`src/rtl/dec_out_reader.sv`:
```
`default_nettype none
// ============================================================================
// Module      : dec_out_reader
// Description : Streams one codeword of decoded bits out of a 1-bit-wide,
//               two-bank RAM. OUT_W consecutive bits are packed LSB-first
//               (lowest address in bit 0) into one word. Each word is then
//               offered on a valid/ready output port.
// Ports       : clk, rst (async, active-high)
//               start, bank_sel       - request; bank sampled with start
//               busy, done            - status; done is a one-cycle pulse
//               ram_cs/we/rs/address  - RAM read port (we is always 0)
//               ram_data_out          - RAM read data, 1-cycle latency
//               m_data/m_valid/m_ready/m_last - packed word stream
// Revision    : 1.0 - initial release
// ============================================================================
module dec_out_reader #(
    parameter int A_WIDTH   = 8,
    parameter int RAM_DEPTH = 1 << A_WIDTH,
    parameter int OUT_W     = 8
) (
    input  logic               clk,
    input  logic               rst,
    input  logic               start,
    input  logic               bank_sel,
    output logic               busy,
    output logic               done,
    output logic               ram_cs,
    output logic               ram_we,
    output logic               ram_rs,
    output logic [A_WIDTH-1:0] ram_address,
    input  logic               ram_data_out,
    output logic [OUT_W-1:0]   m_data,
    output logic               m_valid,
    input  logic               m_ready,
    output logic               m_last
);

    localparam int c_NUM_WORDS = RAM_DEPTH / OUT_W;
    localparam int c_CNT_W     = $clog2(OUT_W + 1);
    localparam int c_WORD_W    = (c_NUM_WORDS > 1) ? $clog2(c_NUM_WORDS) : 1;

    // Fill-phase counter: value n-1 at the n-th edge after entering FILL.
    // Below c_LAST_ISSUE another address is issued; from 1 upward a bit
    // is captured; at c_CAPTURE_END the last bit is in and the word is ready.
    localparam logic [c_CNT_W-1:0]  c_LAST_ISSUE  = c_CNT_W'(OUT_W - 1);
    localparam logic [c_CNT_W-1:0]  c_CAPTURE_END = c_CNT_W'(OUT_W);
    localparam logic [c_WORD_W-1:0] c_LAST_WORD   = c_WORD_W'(c_NUM_WORDS - 1);

    typedef enum logic [1:0] {
        S_IDLE = 2'd0,
        S_FILL = 2'd1,
        S_SEND = 2'd2,
        S_DONE = 2'd3
    } state_t;

    state_t              r_state;
    logic [c_CNT_W-1:0]  r_cnt;
    logic [c_WORD_W-1:0] r_word;
    logic [OUT_W-1:0]    w_shifted;

    // New bit enters at the MSB and moves down, so after OUT_W captures
    // the bit from the lowest address sits in bit 0.
    generate
        if (OUT_W > 1) begin : g_shift_wide
            assign w_shifted = {ram_data_out, m_data[OUT_W-1:1]};
        end else begin : g_shift_one
            assign w_shifted = ram_data_out;
        end
    endgenerate

    assign ram_we = 1'b0;

    always_ff @(posedge clk or posedge rst) begin
        if (rst) begin
            r_state     <= S_IDLE;
            r_cnt       <= '0;
            r_word      <= '0;
            busy        <= 1'b0;
            done        <= 1'b0;
            ram_cs      <= 1'b0;
            ram_rs      <= 1'b0;
            ram_address <= '0;
            m_data      <= '0;
            m_valid     <= 1'b0;
            m_last      <= 1'b0;
        end else begin
            case (r_state)
                S_IDLE: begin
                    if (start) begin
                        ram_rs      <= bank_sel;
                        busy        <= 1'b1;
                        r_word      <= '0;
                        r_cnt       <= '0;
                        ram_address <= '0;
                        ram_cs      <= 1'b1;
                        r_state     <= S_FILL;
                    end
                end

                S_FILL: begin
                    if (r_cnt < c_LAST_ISSUE) begin
                        ram_address <= ram_address + A_WIDTH'(1);
                        ram_cs      <= 1'b1;
                    end else begin
                        // Final address already issued; idle for the read latency.
                        ram_cs <= 1'b0;
                    end
                    // Data for the address issued two edges ago is valid now.
                    if (r_cnt != '0) begin
                        m_data <= w_shifted;
                    end
                    if (r_cnt == c_CAPTURE_END) begin
                        m_valid <= 1'b1;
                        m_last  <= (r_word == c_LAST_WORD);
                        r_state <= S_SEND;
                    end else begin
                        r_cnt <= r_cnt + c_CNT_W'(1);
                    end
                end

                S_SEND: begin
                    if (m_ready) begin
                        m_valid <= 1'b0;
                        m_last  <= 1'b0;
                        r_word  <= r_word + c_WORD_W'(1);
                        if (r_word == c_LAST_WORD) begin
                            done    <= 1'b1;
                            r_state <= S_DONE;
                        end else begin
                            // Addresses are contiguous, so the next word
                            // starts one past the last address issued.
                            ram_address <= ram_address + A_WIDTH'(1);
                            ram_cs      <= 1'b1;
                            r_cnt       <= '0;
                            r_state     <= S_FILL;
                        end
                    end
                end

                S_DONE: begin
                    done    <= 1'b0;
                    busy    <= 1'b0;
                    ram_rs  <= 1'b0;
                    r_state <= S_IDLE;
                end

                default: r_state <= S_IDLE;
            endcase
        end
    end

endmodule
`default_nettype wire

```
`config.mk`:
```
export PLATFORM = ihp-sg13g2
export DESIGN_NAME = dec_out_reader
export DESIGN_NICKNAME = d
export VERILOG_FILES = /design/src/rtl/dec_out_reader.sv
export SDC_FILE = /design/constraint.sdc
export NUM_CORES = 1
export LEC_CHECK = 0
export BUFFER_PORTS_ARGS = -buffer_cell sg13g2_buf_2
export CELL_PAD_IN_SITES_DETAIL_PLACEMENT = 0
export CELL_PAD_IN_SITES_GLOBAL_PLACEMENT = 2
export CORE_UTILIZATION = 37
export CTS_CLUSTER_DIAMETER = 50
export DETAILED_ROUTE_END_ITERATION = 10
export GPL_TIMING_DRIVEN = 0
export HOLD_SLACK_MARGIN = 0.06
export PLACE_DENSITY_LB_ADDON = 0.1
export RECOVER_POWER = 50
export SYNTH_ARGS = -nofsm -noshare
export SYNTH_HDL_FRONTEND = slang
export SYNTH_SLANG_ARGS = --single-unit
export TNS_END_PERCENT = 30
```
`constraint.sdc`:
```
create_clock -name clk -period 1.3 [get_ports clk]
set_input_delay 0.13 -clock clk [delete_from_list [all_inputs] [get_ports clk]]
set_output_delay 0.13 -clock clk [all_outputs]
set_load 0.02 [all_outputs]
```
==> results of run 1 <==
## worst max path at each step
stage,startpoint,endpoint,slack (ns),cells after the start
after floorplan,r_word[0],ram_address[3],0.17,7
after global placement,r_word[0],ram_address[3],0.04,7
after detailed placement,r_word[0],ram_address[1],-0.18,8
after CTS,r_word[3],ram_address[3],0.006,8
after global routing,r_word[0],ram_address[3],-0.002,8
final,r_word[0],ram_address[3],0.08,8
## sequential cells by signal, indices dropped and copies added (netlist names)
name / flops
busy: 1
done: 1
m_data: 8
m_last: 1
m_valid: 1
r_cnt: 4
r_state: 2
r_word: 5
ram_address: 8
ram_cs: 1
ram_rs: 1
## what timing repair did
action                     in CTS  in global routing
setup endpoints to repair      16                 19
setup buffers                   3                  3
pin swaps                       2                  3
gates resized for setup         7                  6
## power by group through the flow
stage                     Clock (mW)  Combinational [mW]  Sequential, mW
after floorplan                    0               0.774            2.18
final                          0.522                1.37            2.07
after global routing           0.591                1.51            2.11
after global placement             0                1.24            2.07
after CTS                      0.541                1.38            2.08
after detailed placement           0                1.29            2.09
## kinds of logic after synthesis
logic type | after synthesis | share of synthesized area
AOI/OAI and AO/OA | 49 | 0.160
muxes | 8 | 0.0478
and+or+nand+nor | 66 | 0.200
buffers and inverters | 18 | 0.0526
xor gates and xnor gates | 1 | 0.00478
other | 1 | 0.00239
DFF | 33 | 0.532
## through the flow
step,hold slack (ns),TNS (ns),std cells,power [mW],cell area [um2]
CTS,0.0981,0,233,4.00,3590
detailed placement,0.282,-1.41,214,3.38,3360
floorplan,0.245,0,176,2.95,3040
global route,0.0861,-0.00469,236,4.21,3600
finish,0.106,0,236,3.96,3600
global placement,0.281,0,203,3.31,3280
## layer usage
metal,vias to the layer above,GRT usage
Metal1,757,-
Metal5,-,0
Metal2,642,0.143
Metal4,0,0.000906
Metal3,17,0.0824
## placed cells by master, fill, tap and decap left out
cell type / instances
dfrbpq_1: 30
a21o_1: 3
xnor2_1: 1
and2_1: 3
mux2_1: 8
and4_1: 1
dfrbpq_2: 3
a21oi_2: 2
nand2_1: 14
a21oi_1: 14
buf_1: 32
or2_1: 1
or3_2: 4
o21ai_1: 23
nor2_2: 2
nand2b_1: 9
nand3_1: 6
or3_1: 1
nor2_1: 9
a221oi_1: 2
nor3_1: 8
inv_1: 18
nand3b_1: 2
buf_16: 1
buf_8: 2
buf_4: 10
nor2b_1: 1
nand2b_2: 1
tielo: 1
or2_2: 1
a22oi_1: 5
buf_2: 15
and4_2: 1
and3_1: 2
## layout make-up
class | instances | share of cell area
sequential | 33 | 0.451
clock inverter | 7 | 0.0106
tie | 1 | 0.00202
buffer | 7 | 0.0277
inverter | 11 | 0.0166
multi-input combinational | 124 | 0.352
timing repair buffer | 44 | 0.104
clock buffer | 9 | 0.0363
==> summary.txt, run 1 <==
Status
  • Outcome: complete, no violations

STA
  • Final Critical Period: approximately 1.2 ns
  • Worst-Margin Slew: about 0.24 ns
  • Period utilisation layout: 0.941
  • Final WS setup: ~0.077 ns
  • Fmax: ~820 MHz
  • Fin. max-slew vios: 0
  • Worst rel slew slack: 0.904
  • Clock skew: 0.00492 ns
  • Final setup violation count: 0
  • Hold Fails Final Rpt: 0
  • Max-fanout violation count: 0

Cells and area
  • Reg area: about 1600 um2
  • Area occupied by multi-input gates: around 1300 um2
  • N_diodes: 0
  • Layout Area Growth over Synthesis: 18.5%
  • Share of post-route cells with drive strength above 1: 0.178
  • Final Core Density: 0.459
  • Final #Nets: approximately 240
  • Fill cell count: 492

Routing
  • Post-route ant nets: 0
  • Routed wl Metal4: 107 um
  • Total detailed-routing wirelength: just under 6000 um
  • Vias per std cell: approximately 6.0
  • Drt first pass iters: 4
  • Detailed-route via count: 1416
  • Wire per inst: ~25 um
  • 1st-iter DRT viols: 63
  • DRT Metal2 WL: 3260 um
  • Max layer used: Metal4
  • # DRC: 0
  • Metal3 wire length: roughly 2500 um

Logic synthesis
  • Mapped Nets: ~180
  • Top FF cell, synth: dfrbpq_1
  • Sequential share of the synthesized area: 0.532
  • Yosys reg bits: 33
  • Warnings, synthesis: 1
  • Synth Cell Area: roughly 3000 um2
  • Cell variety after synth: 30
  • Post-synth top area share: 0.532
  • Cell count after synthesis: about 180
  • Syn avg cell area: between 15 and 20 um2
  • Synth area leaders: dfrbpq_1 53%, o21ai_1 6.9%, mux2_1 4.8%
  • Synth area leader: dfrbpq_1
  • Synth cell count leaders: 33 x dfrbpq_1, 23 x o21ai_1, 14 x a21oi_1, 14 x nand2_1
  • Most frequent cell after synthesis: dfrbpq_1

Power and ir drop
  • Combinational cell fraction of total power: 0.346
  • Net Sw Power: 1.14 mW
  • Share of total power in the clock network: 0.132
  • Seq pwr share: 0.522
  • Sw Share: 0.287
  • Internal power: 2.83 mW
  • LEAKAGE: approximately 280 nW
  • Power per standard cell area: 1100 nW/um2
  • Worst IR drop on VDD: roughly 6.5 mV

Worst setup path
  • Max incr delay on CP: about 0.21 ns
  • Crit start category: flip-flop
  • WP buf/inv: 3
  • Crit path kind: flip-flop to flip-flop
  • Worst R2R End: ram_address[3]
  • Cell family with most CP delay: compound AO/OA/AOI/OAI gates
  • Worst reg2reg path startpoint: r_word[0]
  • CP cell instances: and4_2 > a21oi_2 > a221oi_1 > buf_4 > buf_16 > buf_8 > o21ai_1 > a22oi_1
  • Crit path required time: roughly 1.4 ns
  • Reg2Reg Depth: 8
  • WP data arrival: 1.32 ns
  • Reg-to-reg slack, setup: roughly 0.077 ns
  • CP max FO: 8
  • Worst path slowest cell: dfrbpq_2
  • Crit end category: flip-flop

Floorplan
  • Area of the die: approximately 16000 um2
  • Initial Util: 0.387
  • Die W: about 130 um
  • Die Height: 126 um
  • Core box area: slightly below 8000 um2
  • TAP cells: 0
  • Std-Cell Rows: 23
  • I/O pin total: 29

Clock tree
  • TritonCTS clock tree: built
  • # clock sinks: 33
  • CTS clk-pin slew, worst paths: around 0.040 ns
  • Hold-fix buffers, CTS: 0
  • CTS Buf Count: 9
  • CTS Root Cell: buf_4
  • Skew-Pair Late Insertion Delay: between 0.2 and 0.25 ns
  • CTS H-tree depth: 3
  • Max Buffers Root-to-Sink: 2

Min path
  • Hold path cells: 2
  • Worst Hold End: m_data[7]
  • Hold path start: ram_data_out
  • HP Class: primary input to flip-flop

Placement
  • Worst slack at placement: -0.183 ns
  • Placer Congestion: 0.468
  • I/O Buffers: 27
  • HPWL after detailed placement: 4320 um

GRT
  • Tot GR Track Use: 0.0547
  • First-pass GRT wire length: around 9300 um
  • Total congestion overflow: 0
  • Vias in the first global route: approximately 1500
  • Antenna violations before repair: 0
  • Largest net degree at the start of global routing: 9

Run
  • Number of max-cap violations: 0
Power figures use the tool's default switching activity.
==> run 2: changes to the inputs <==
--- a/config.mk
+++ b/config.mk
@@ -8,7 +8,7 @@
 export BUFFER_PORTS_ARGS = -buffer_cell sg13g2_buf_2
 export CELL_PAD_IN_SITES_DETAIL_PLACEMENT = 0
 export CELL_PAD_IN_SITES_GLOBAL_PLACEMENT = 2
-export CORE_UTILIZATION = 37
+export CORE_UTILIZATION = 40
 export CTS_CLUSTER_DIAMETER = 50
 export DETAILED_ROUTE_END_ITERATION = 10
 export GPL_TIMING_DRIVEN = 0
==> constraint.sdc (replaced) <==
create_clock -name clk -period 1.45 [get_ports clk]
set_input_delay 0.145 -clock clk [delete_from_list [all_inputs] [get_ports clk]]
set_output_delay 0.145 -clock clk [all_outputs]
set_load 0.02 [all_outputs]
==> summary.txt, run 2 (synthesized netlist as in run 1, its figures left out) <==
Cells and area
  • Final cell count without fillers: 233 (-1.3%)
  • N_diodes: 0 (unchanged)
  • Commonest non-fill, non-tap cell in the layout: buf_1
  • Final #Nets: 234 (-1.3%)
  • Share of post-route cells with drive strength above 1: 0.146 (-0.0320)
  • Biggest regs: m_data x8, ram_address x8, r_word x5
  • Layout Area Growth over Synthesis: 16.2%
  • Final Cell Area: 3530 um2 (-2.0%)
  • Highest-count cells in the layout ignoring fill and taps: 34 x buf_1, 31 x dfrbpq_1, 23 x o21ai_1, 18 x inv_1

Routing
  • Total detailed-routing wirelength: 5860 um (+0.51%)
  • 1st-iter DRT viols: 66 (+4.8%)
  • # DRC: 0 (unchanged)
  • Post-route ant nets: 0 (unchanged)
  • Wire per inst: 25.1 um (+1.8%)
  • Drt first pass iters: 4 (unchanged)
  • Vias per std cell: 6.18 (+3.1%)
  • Detailed-route via count: 1441 (+1.8%)

Worst setup path
  • Crit path kind: flip-flop to flip-flop
  • Cell family with most CP delay: compound AO/OA/AOI/OAI gates
  • WP buf/inv: 3 (unchanged)
  • Reg2Reg Depth: 8 (unchanged)
  • Crit end category: flip-flop
  • Worst path slowest cell: and4_2
  • Max incr delay on CP: 0.23 ns (+0.02 ns)
  • Crit start category: flip-flop
  • Reg-to-reg slack, setup: 0.08 ns (about the same)
  • CP cell instances: and4_2 > a21oi_2 > a221oi_1 > buf_4 > buf_16 > buf_2 > o21ai_1 > a21oi_1
  • CP max FO: 8 (unchanged)
  • Worst path depth: 8 (unchanged)
  • WP data arrival: 1.46 ns (+0.14 ns)
  • Crit path required time: 1.54 ns (+0.15 ns)
  • Worst R2R End: ram_address[5]
  • Crit. Startpoint: r_word[2]
  • CP Capture Point: ram_address[5]
  • Worst reg2reg path startpoint: r_word[2]

Placement
  • I/O Buffers: 27 (unchanged)
  • HPWL after detailed placement: 4340 um (+0.56%)
  • Dpl cell area: 3360 um2 (unchanged)
  • Dpl cells: 214 (unchanged)
  • Worst slack at placement: -0.0379 ns (+0.145 ns)
  • Placer Congestion: 0.468 (about the same)

STA
  • Max-fanout violation count: 0 (unchanged)
  • Worst rel slew slack: 0.898 (-0.00606)
  • Fin. max-slew vios: 0 (unchanged)
  • Period utilisation layout: 0.943 (+0.00163)
  • Fmax: 732 MHz (-11%)
  • Final Critical Period: 1.37 ns (+0.144 ns)
  • Clock skew: 0.00415 ns (-0.000769 ns)
  • Hold Fails Final Rpt: 0 (unchanged)
  • RSZ-0062 raised after global routing: no
  • Final WS setup: 0.0832 ns (+0.00648 ns)
  • Worst-Margin Slew: 0.255 ns (+0.0152 ns)
  • Aggregate negative setup slack: 0 ns (unchanged)
  • Final setup violation count: 0 (unchanged)

Clock tree
  • TritonCTS clock tree: built
  • Max Buffers Root-to-Sink: 2 (unchanged)
  • CTS Buf Count: 9 (unchanged)
  • Skew-Pair Late Insertion Delay: 0.22 ns (about the same)
  • CTS H-tree depth: 3 (unchanged)
  • CTS Root Cell: buf_4
  • CTS clk-pin slew, worst paths: 0.04 ns (about the same)
  • # clock sinks: 33 (unchanged)

Power and ir drop
  • Combinational cell fraction of total power: 0.328 (-0.018)
  • Share of total power in the clock network: 0.137 (+0.005)
  • Net Sw Power: 1.02 mW (-10%)
  • Seq pwr share: 0.535 (+0.013)
  • Sw Share: 0.294 (+0.00678)
  • Total power: 3.48 mW (-12%)
  • Worst IR drop on VDD: 5.65 mV (-13%)
  • Power per standard cell area: 987 nW/um2 (-10%)
  • LEAKAGE: 244 nW (-13%)
  • Internal power: 2.46 mW (-13%)

Floorplan
  • Die W: 122 um (-2.8%)
  • Die Height: 122 um (-2.8%)
  • Area of the die: 14900 um2 (-5.4%)
  • Core box area: 7220 um2 (-7.9%)
  • Std-Cell Rows: 22 (-4.3%)
  • Initial Util: 0.420 (+0.0333)
  • TAP cells: 0 (unchanged)
  • I/O pin total: 29 (unchanged)

GRT
  • Antenna violations before repair: 0 (unchanged)
  • Tot GR Track Use: 0.0583 (+0.00352)
  • Total congestion overflow: 0 (unchanged)
  • First-pass GRT wire length: 9430 um (+1.1%)
  • Vias in the first global route: 1473 (-1.3%)
  • Largest net degree at the start of global routing: 9 (unchanged)

Status
  • Outcome: complete, no violations

Min path
  • HP Class: primary input to flip-flop

Run
  • Number of max-cap violations: 0 (unchanged)
==> run 2: cell types whose count changed in the layout (fill, tap and decap cells not counted), sizes merged <==
cell,previous run,this run
buf,60,57
==> run 2: routing by layer <==
metal,vias to the layer above,global-route usage,routed length [um]
Metal2,657,0.155,3170
Metal5,-,0,0
Metal1,751,-,-
Metal4,0,0.00128,143
Metal3,33,0.0855,2540
==> run 2: power groups by stage <==
stage / clock [mW] / combinational (mW) / sequential, mW
final: 0.476 / 1.14 / 1.86
after CTS: 0.495 / 1.17 / 1.86
after global placement: 0 / 1.11 / 1.85
after detailed placement: 0 / 1.16 / 1.88
after global routing: 0.540 / 1.26 / 1.89
after floorplan: 0 / 0.694 / 1.96
==> run 2: worst min path at each step <==
stage | end | from | depth (start not counted) | slack, ns
6_report | m_data[7] | ram_data_out | 2 | 0.12
5_1_grt | m_data[7] | ram_data_out | 2 | 0.1
4_1_cts | m_data[7] | ram_data_out | 2 | 0.11
3_5_place_dp | done | done | 2 | 0.29
3_3_place_gp | done | done | 2 | 0.28
2_1_floorplan | done | m_ready | 2 | 0.26
==> run 2: cell type report <==
class                      count  area, um2
inverter                      11       59.9
multi-input combinational    124       1260
clock inverter                 7       38.1
clock buffer                   9        131
buffer                         7       99.8
tie                            1       7.26
sequential                    33       1620
timing repair buffer          41        316
fill                         441       3700
==> run 2: worst reg2reg max path, stage by stage, from the launching register on <==
cell and delay (ns):
dfrbpq_1 0.22, and4_2 0.23, a21oi_2 0.11, a221oi_1 0.17, buf_4 0.15, buf_16 0.07
buf_2 0.12, o21ai_1 0.09, a21oi_1 0.08
==> run 2: through the flow <==
stage,hold WS [ns],utilization
after detailed placement,0.286,0.465
after CTS,0.113,0.489
after global placement,0.278,0.454
final,0.119,0.488
after floorplan,0.260,-
after global routing,0.0968,0.488
==> run 2: what timing repair did <==
action,CTS,global route
hold buffers,0,0
endpoints found under the hold margin,0,0
endpoints found under the setup margin,6,6
setup buffers,0,3
pin swaps,0,1
gates resized for setup,1,3
gates cloned,0,0
==> run 3: changes to the inputs <==
--- a/config.mk
+++ b/config.mk
@@ -11,7 +11,6 @@
 export CORE_UTILIZATION = 40
 export CTS_CLUSTER_DIAMETER = 50
 export DETAILED_ROUTE_END_ITERATION = 10
-export GPL_TIMING_DRIVEN = 0
 export HOLD_SLACK_MARGIN = 0.06
 export PLACE_DENSITY_LB_ADDON = 0.1
 export RECOVER_POWER = 50
==> summary.txt, run 3 (synthesized netlist as in run 1, its figures left out) <==
Clock tree
  • CTS Buf Count: 9 (unchanged)
  • Skew-Pair Late Insertion Delay: 0.22 ns (about the same)
  • CTS Root Cell: buf_4
  • Max Buffers Root-to-Sink: 2 (unchanged)
  • # clock sinks: 33 (unchanged)
  • CTS H-tree depth: 3 (unchanged)
  • CTS clk-pin slew, worst paths: 0.04 ns (about the same)
  • TritonCTS clock tree: built
  • Hold-fix buffers, CTS: 0 (unchanged)
  • Post-CTS Setup Bufs: 0 (unchanged)
  • Post-CTS sizing: 0 (-1)

Cells and area
  • Final Cell Area: 3480 um2 (-1.4%)
  • Layout Area Growth over Synthesis: 14.5%
  • Fill cell count: 430 (-2.5%)
  • N_diodes: 0 (unchanged)
  • Biggest regs: m_data x8, ram_address x8, r_word x5
  • Share of post-route cells with drive strength above 1: 0.147 (+0.000629)
  • Commonest non-fill, non-tap cell in the layout: dfrbpq_1
  • Highest-count cells in the layout ignoring fill and taps: 33 x dfrbpq_1, 30 x buf_1, 23 x o21ai_1, 18 x inv_1, 17 x buf_2
  • Final Core Density: 0.481 (-0.00703)
  • Final cell count without fillers: 232 (-0.43%)
  • Final #Nets: 233 (-0.43%)

STA
  • Period utilisation layout: 0.914 (-0.0284)
  • Max-fanout violation count: 0 (unchanged)
  • Aggregate negative setup slack: 0 ns (unchanged)
  • Fmax: 754 MHz (+3.1%)
  • Worst-Margin Slew: 0.236 ns (-0.0187 ns)
  • Clock skew: 0.00376 ns (-0.000396 ns)
  • WHS: 0.111 ns (-0.00871 ns)
  • Fin. max-slew vios: 0 (unchanged)
  • Final WS setup: 0.124 ns (+0.0412 ns)
  • Hold Fails Final Rpt: 0 (unchanged)
  • Worst rel slew slack: 0.906 (+0.00747)
  • Final Critical Period: 1.33 ns (-0.0412 ns)
  • Final setup violation count: 0 (unchanged)
  • RSZ-0062 raised after global routing: no

Run
  • Number of max-cap violations: 0 (unchanged)

Routing
  • Vias per std cell: 6.17 (-0.20%)
  • Total detailed-routing wirelength: 5470 um (-6.7%)
  • Drt first pass iters: 4 (unchanged)
  • Post-route ant nets: 0 (unchanged)
  • # DRC: 0 (unchanged)
  • Metal3 wire length: 2370 um (-6.8%)
  • Wire per inst: 23.6 um (-6.3%)
  • Routed wl Metal4: 89 um (-38%)
  • Max layer used: Metal4
  • 1st-iter DRT viols: 116 (+76%)
  • Detailed-route via count: 1432 (-0.62%)
  • DRT Metal2 WL: 3010 um (-5.1%)

Placement
  • Dpl cell area: 3330 um2 (-0.97%)
  • Placer Congestion: 0.468 (about the same)
  • HPWL after detailed placement: 4080 um (-6.1%)
  • Dpl cells: 216 (+0.93%)
  • Worst slack at placement: 0.131 ns (+0.169 ns)
  • I/O Buffers: 27 (unchanged)

Power and ir drop
  • Worst IR drop on VDD: 4.31 mV (-24%)
  • Net Sw Power: 978 uW (-4.3%)
  • Power per standard cell area: 963 nW/um2 (-2.4%)
  • LEAKAGE: 249 nW (+2.3%)
  • Combinational cell fraction of total power: 0.305 (-0.023)
  • Share of total power in the clock network: 0.141 (+0.004)
  • Total power: 3.35 mW (-3.8%)
  • Seq pwr share: 0.555 (+0.020)
  • Sw Share: 0.292 (-0.00163)
  • Internal power: 2.37 mW (-3.6%)

Floorplan
  • I/O pin total: 29 (unchanged)
  • Initial Util: 0.420 (unchanged)
  • Std-Cell Rows: 22 (unchanged)
  • Die Height: 122 um (unchanged)
  • TAP cells: 0 (unchanged)
  • Core box area: 7220 um2 (unchanged)
  • Die W: 122 um (unchanged)
  • Area of the die: 14900 um2 (unchanged)

GRT
  • Vias in the first global route: 1424 (-3.3%)
  • Total congestion overflow: 0 (unchanged)
  • Antenna violations before repair: 0 (unchanged)
  • Largest net degree at the start of global routing: 9 (unchanged)
  • Tot GR Track Use: 0.0540 (-0.00427)
  • First-pass GRT wire length: 8760 um (-7.2%)

Worst setup path
  • Crit path kind: flip-flop to flip-flop
  • WP data arrival: 1.43 ns (-0.03 ns)
  • Worst path slowest cell: dfrbpq_1
  • Max incr delay on CP: 0.23 ns (about the same)
  • Worst R2R End: ram_address[6]
  • Reg-to-reg slack, setup: 0.12 ns (+0.04 ns)
  • Crit path required time: 1.55 ns (about the same)
  • Crit start category: flip-flop
  • Reg2Reg Depth: 7 (-1)
  • Worst reg2reg path startpoint: r_word[1]
  • CP cell instances: and4_2 > a21oi_2 > a221oi_1 > buf_1 > buf_1 > o21ai_1 > o21ai_1
  • Crit end category: flip-flop
  • CP max FO: 8 (unchanged)

Min path
  • Hold path start: ram_data_out
  • Worst Hold End: m_data[7]
  • Hold path cells: 2 (unchanged)
  • HP Class: primary input to flip-flop

Status
  • Outcome: complete, no violations
## run 3: cell count changes in the layout (fill, tap and decap cells not counted), sizes merged
cell,before,now
buf,57,56
## run 3: area by class of cell
| type | instances | area (um2) | area share |
|---|---|---|---|
| sequential | 33 | 1620 | 0.465 |
| multi-input combinational | 124 | 1250 | 0.360 |
| timing repair buffer | 47 | 372 | 0.107 |
| clock buffer | 9 | 131 | 0.0376 |
| inverter | 11 | 59.9 | 0.0172 |
| clock inverter | 7 | 38.1 | 0.0110 |
| tie | 1 | 7.26 | 0.00209 |
## run 3: worst max path at each step
stage / from / slack [ns] / end
6_report: r_word[1] / 0.12 / ram_address[6]
3_5_place_dp: r_word[1] / 0.13 / ram_address[6]
3_3_place_gp: r_word[1] / 0.18 / ram_address[6]
5_1_grt: r_word[1] / 0.02 / ram_address[6]
4_1_cts: r_word[1] / 0.12 / ram_address[6]
2_1_floorplan: r_word[0] / 0.32 / ram_address[3]
## run 3: worst max-delay path: cells and delay by family (launching register included)
family                 cells  cell delay, ns
AOI/OAI and AO/OA          4            0.44
buffers and inverters      2            0.32
DFF                        1            0.23
and+or+nand+nor            1            0.23
## run 3: power by group through the flow
stage               clock (mW)  combinational (mW)  sequential (mW)
floorplan                    0               0.694             1.96
global placement             0                1.04             1.86
detailed placement           0                1.05             1.88
CTS                      0.490                1.06             1.86
global route             0.530                1.14             1.89
finish                   0.471                1.02             1.86
## run 3: per-layer routing
metal,vias to the layer above,global-route usage
Metal1,747,-
Metal2,664,0.140
Metal3,21,0.0827
Metal4,0,0
Metal5,-,0
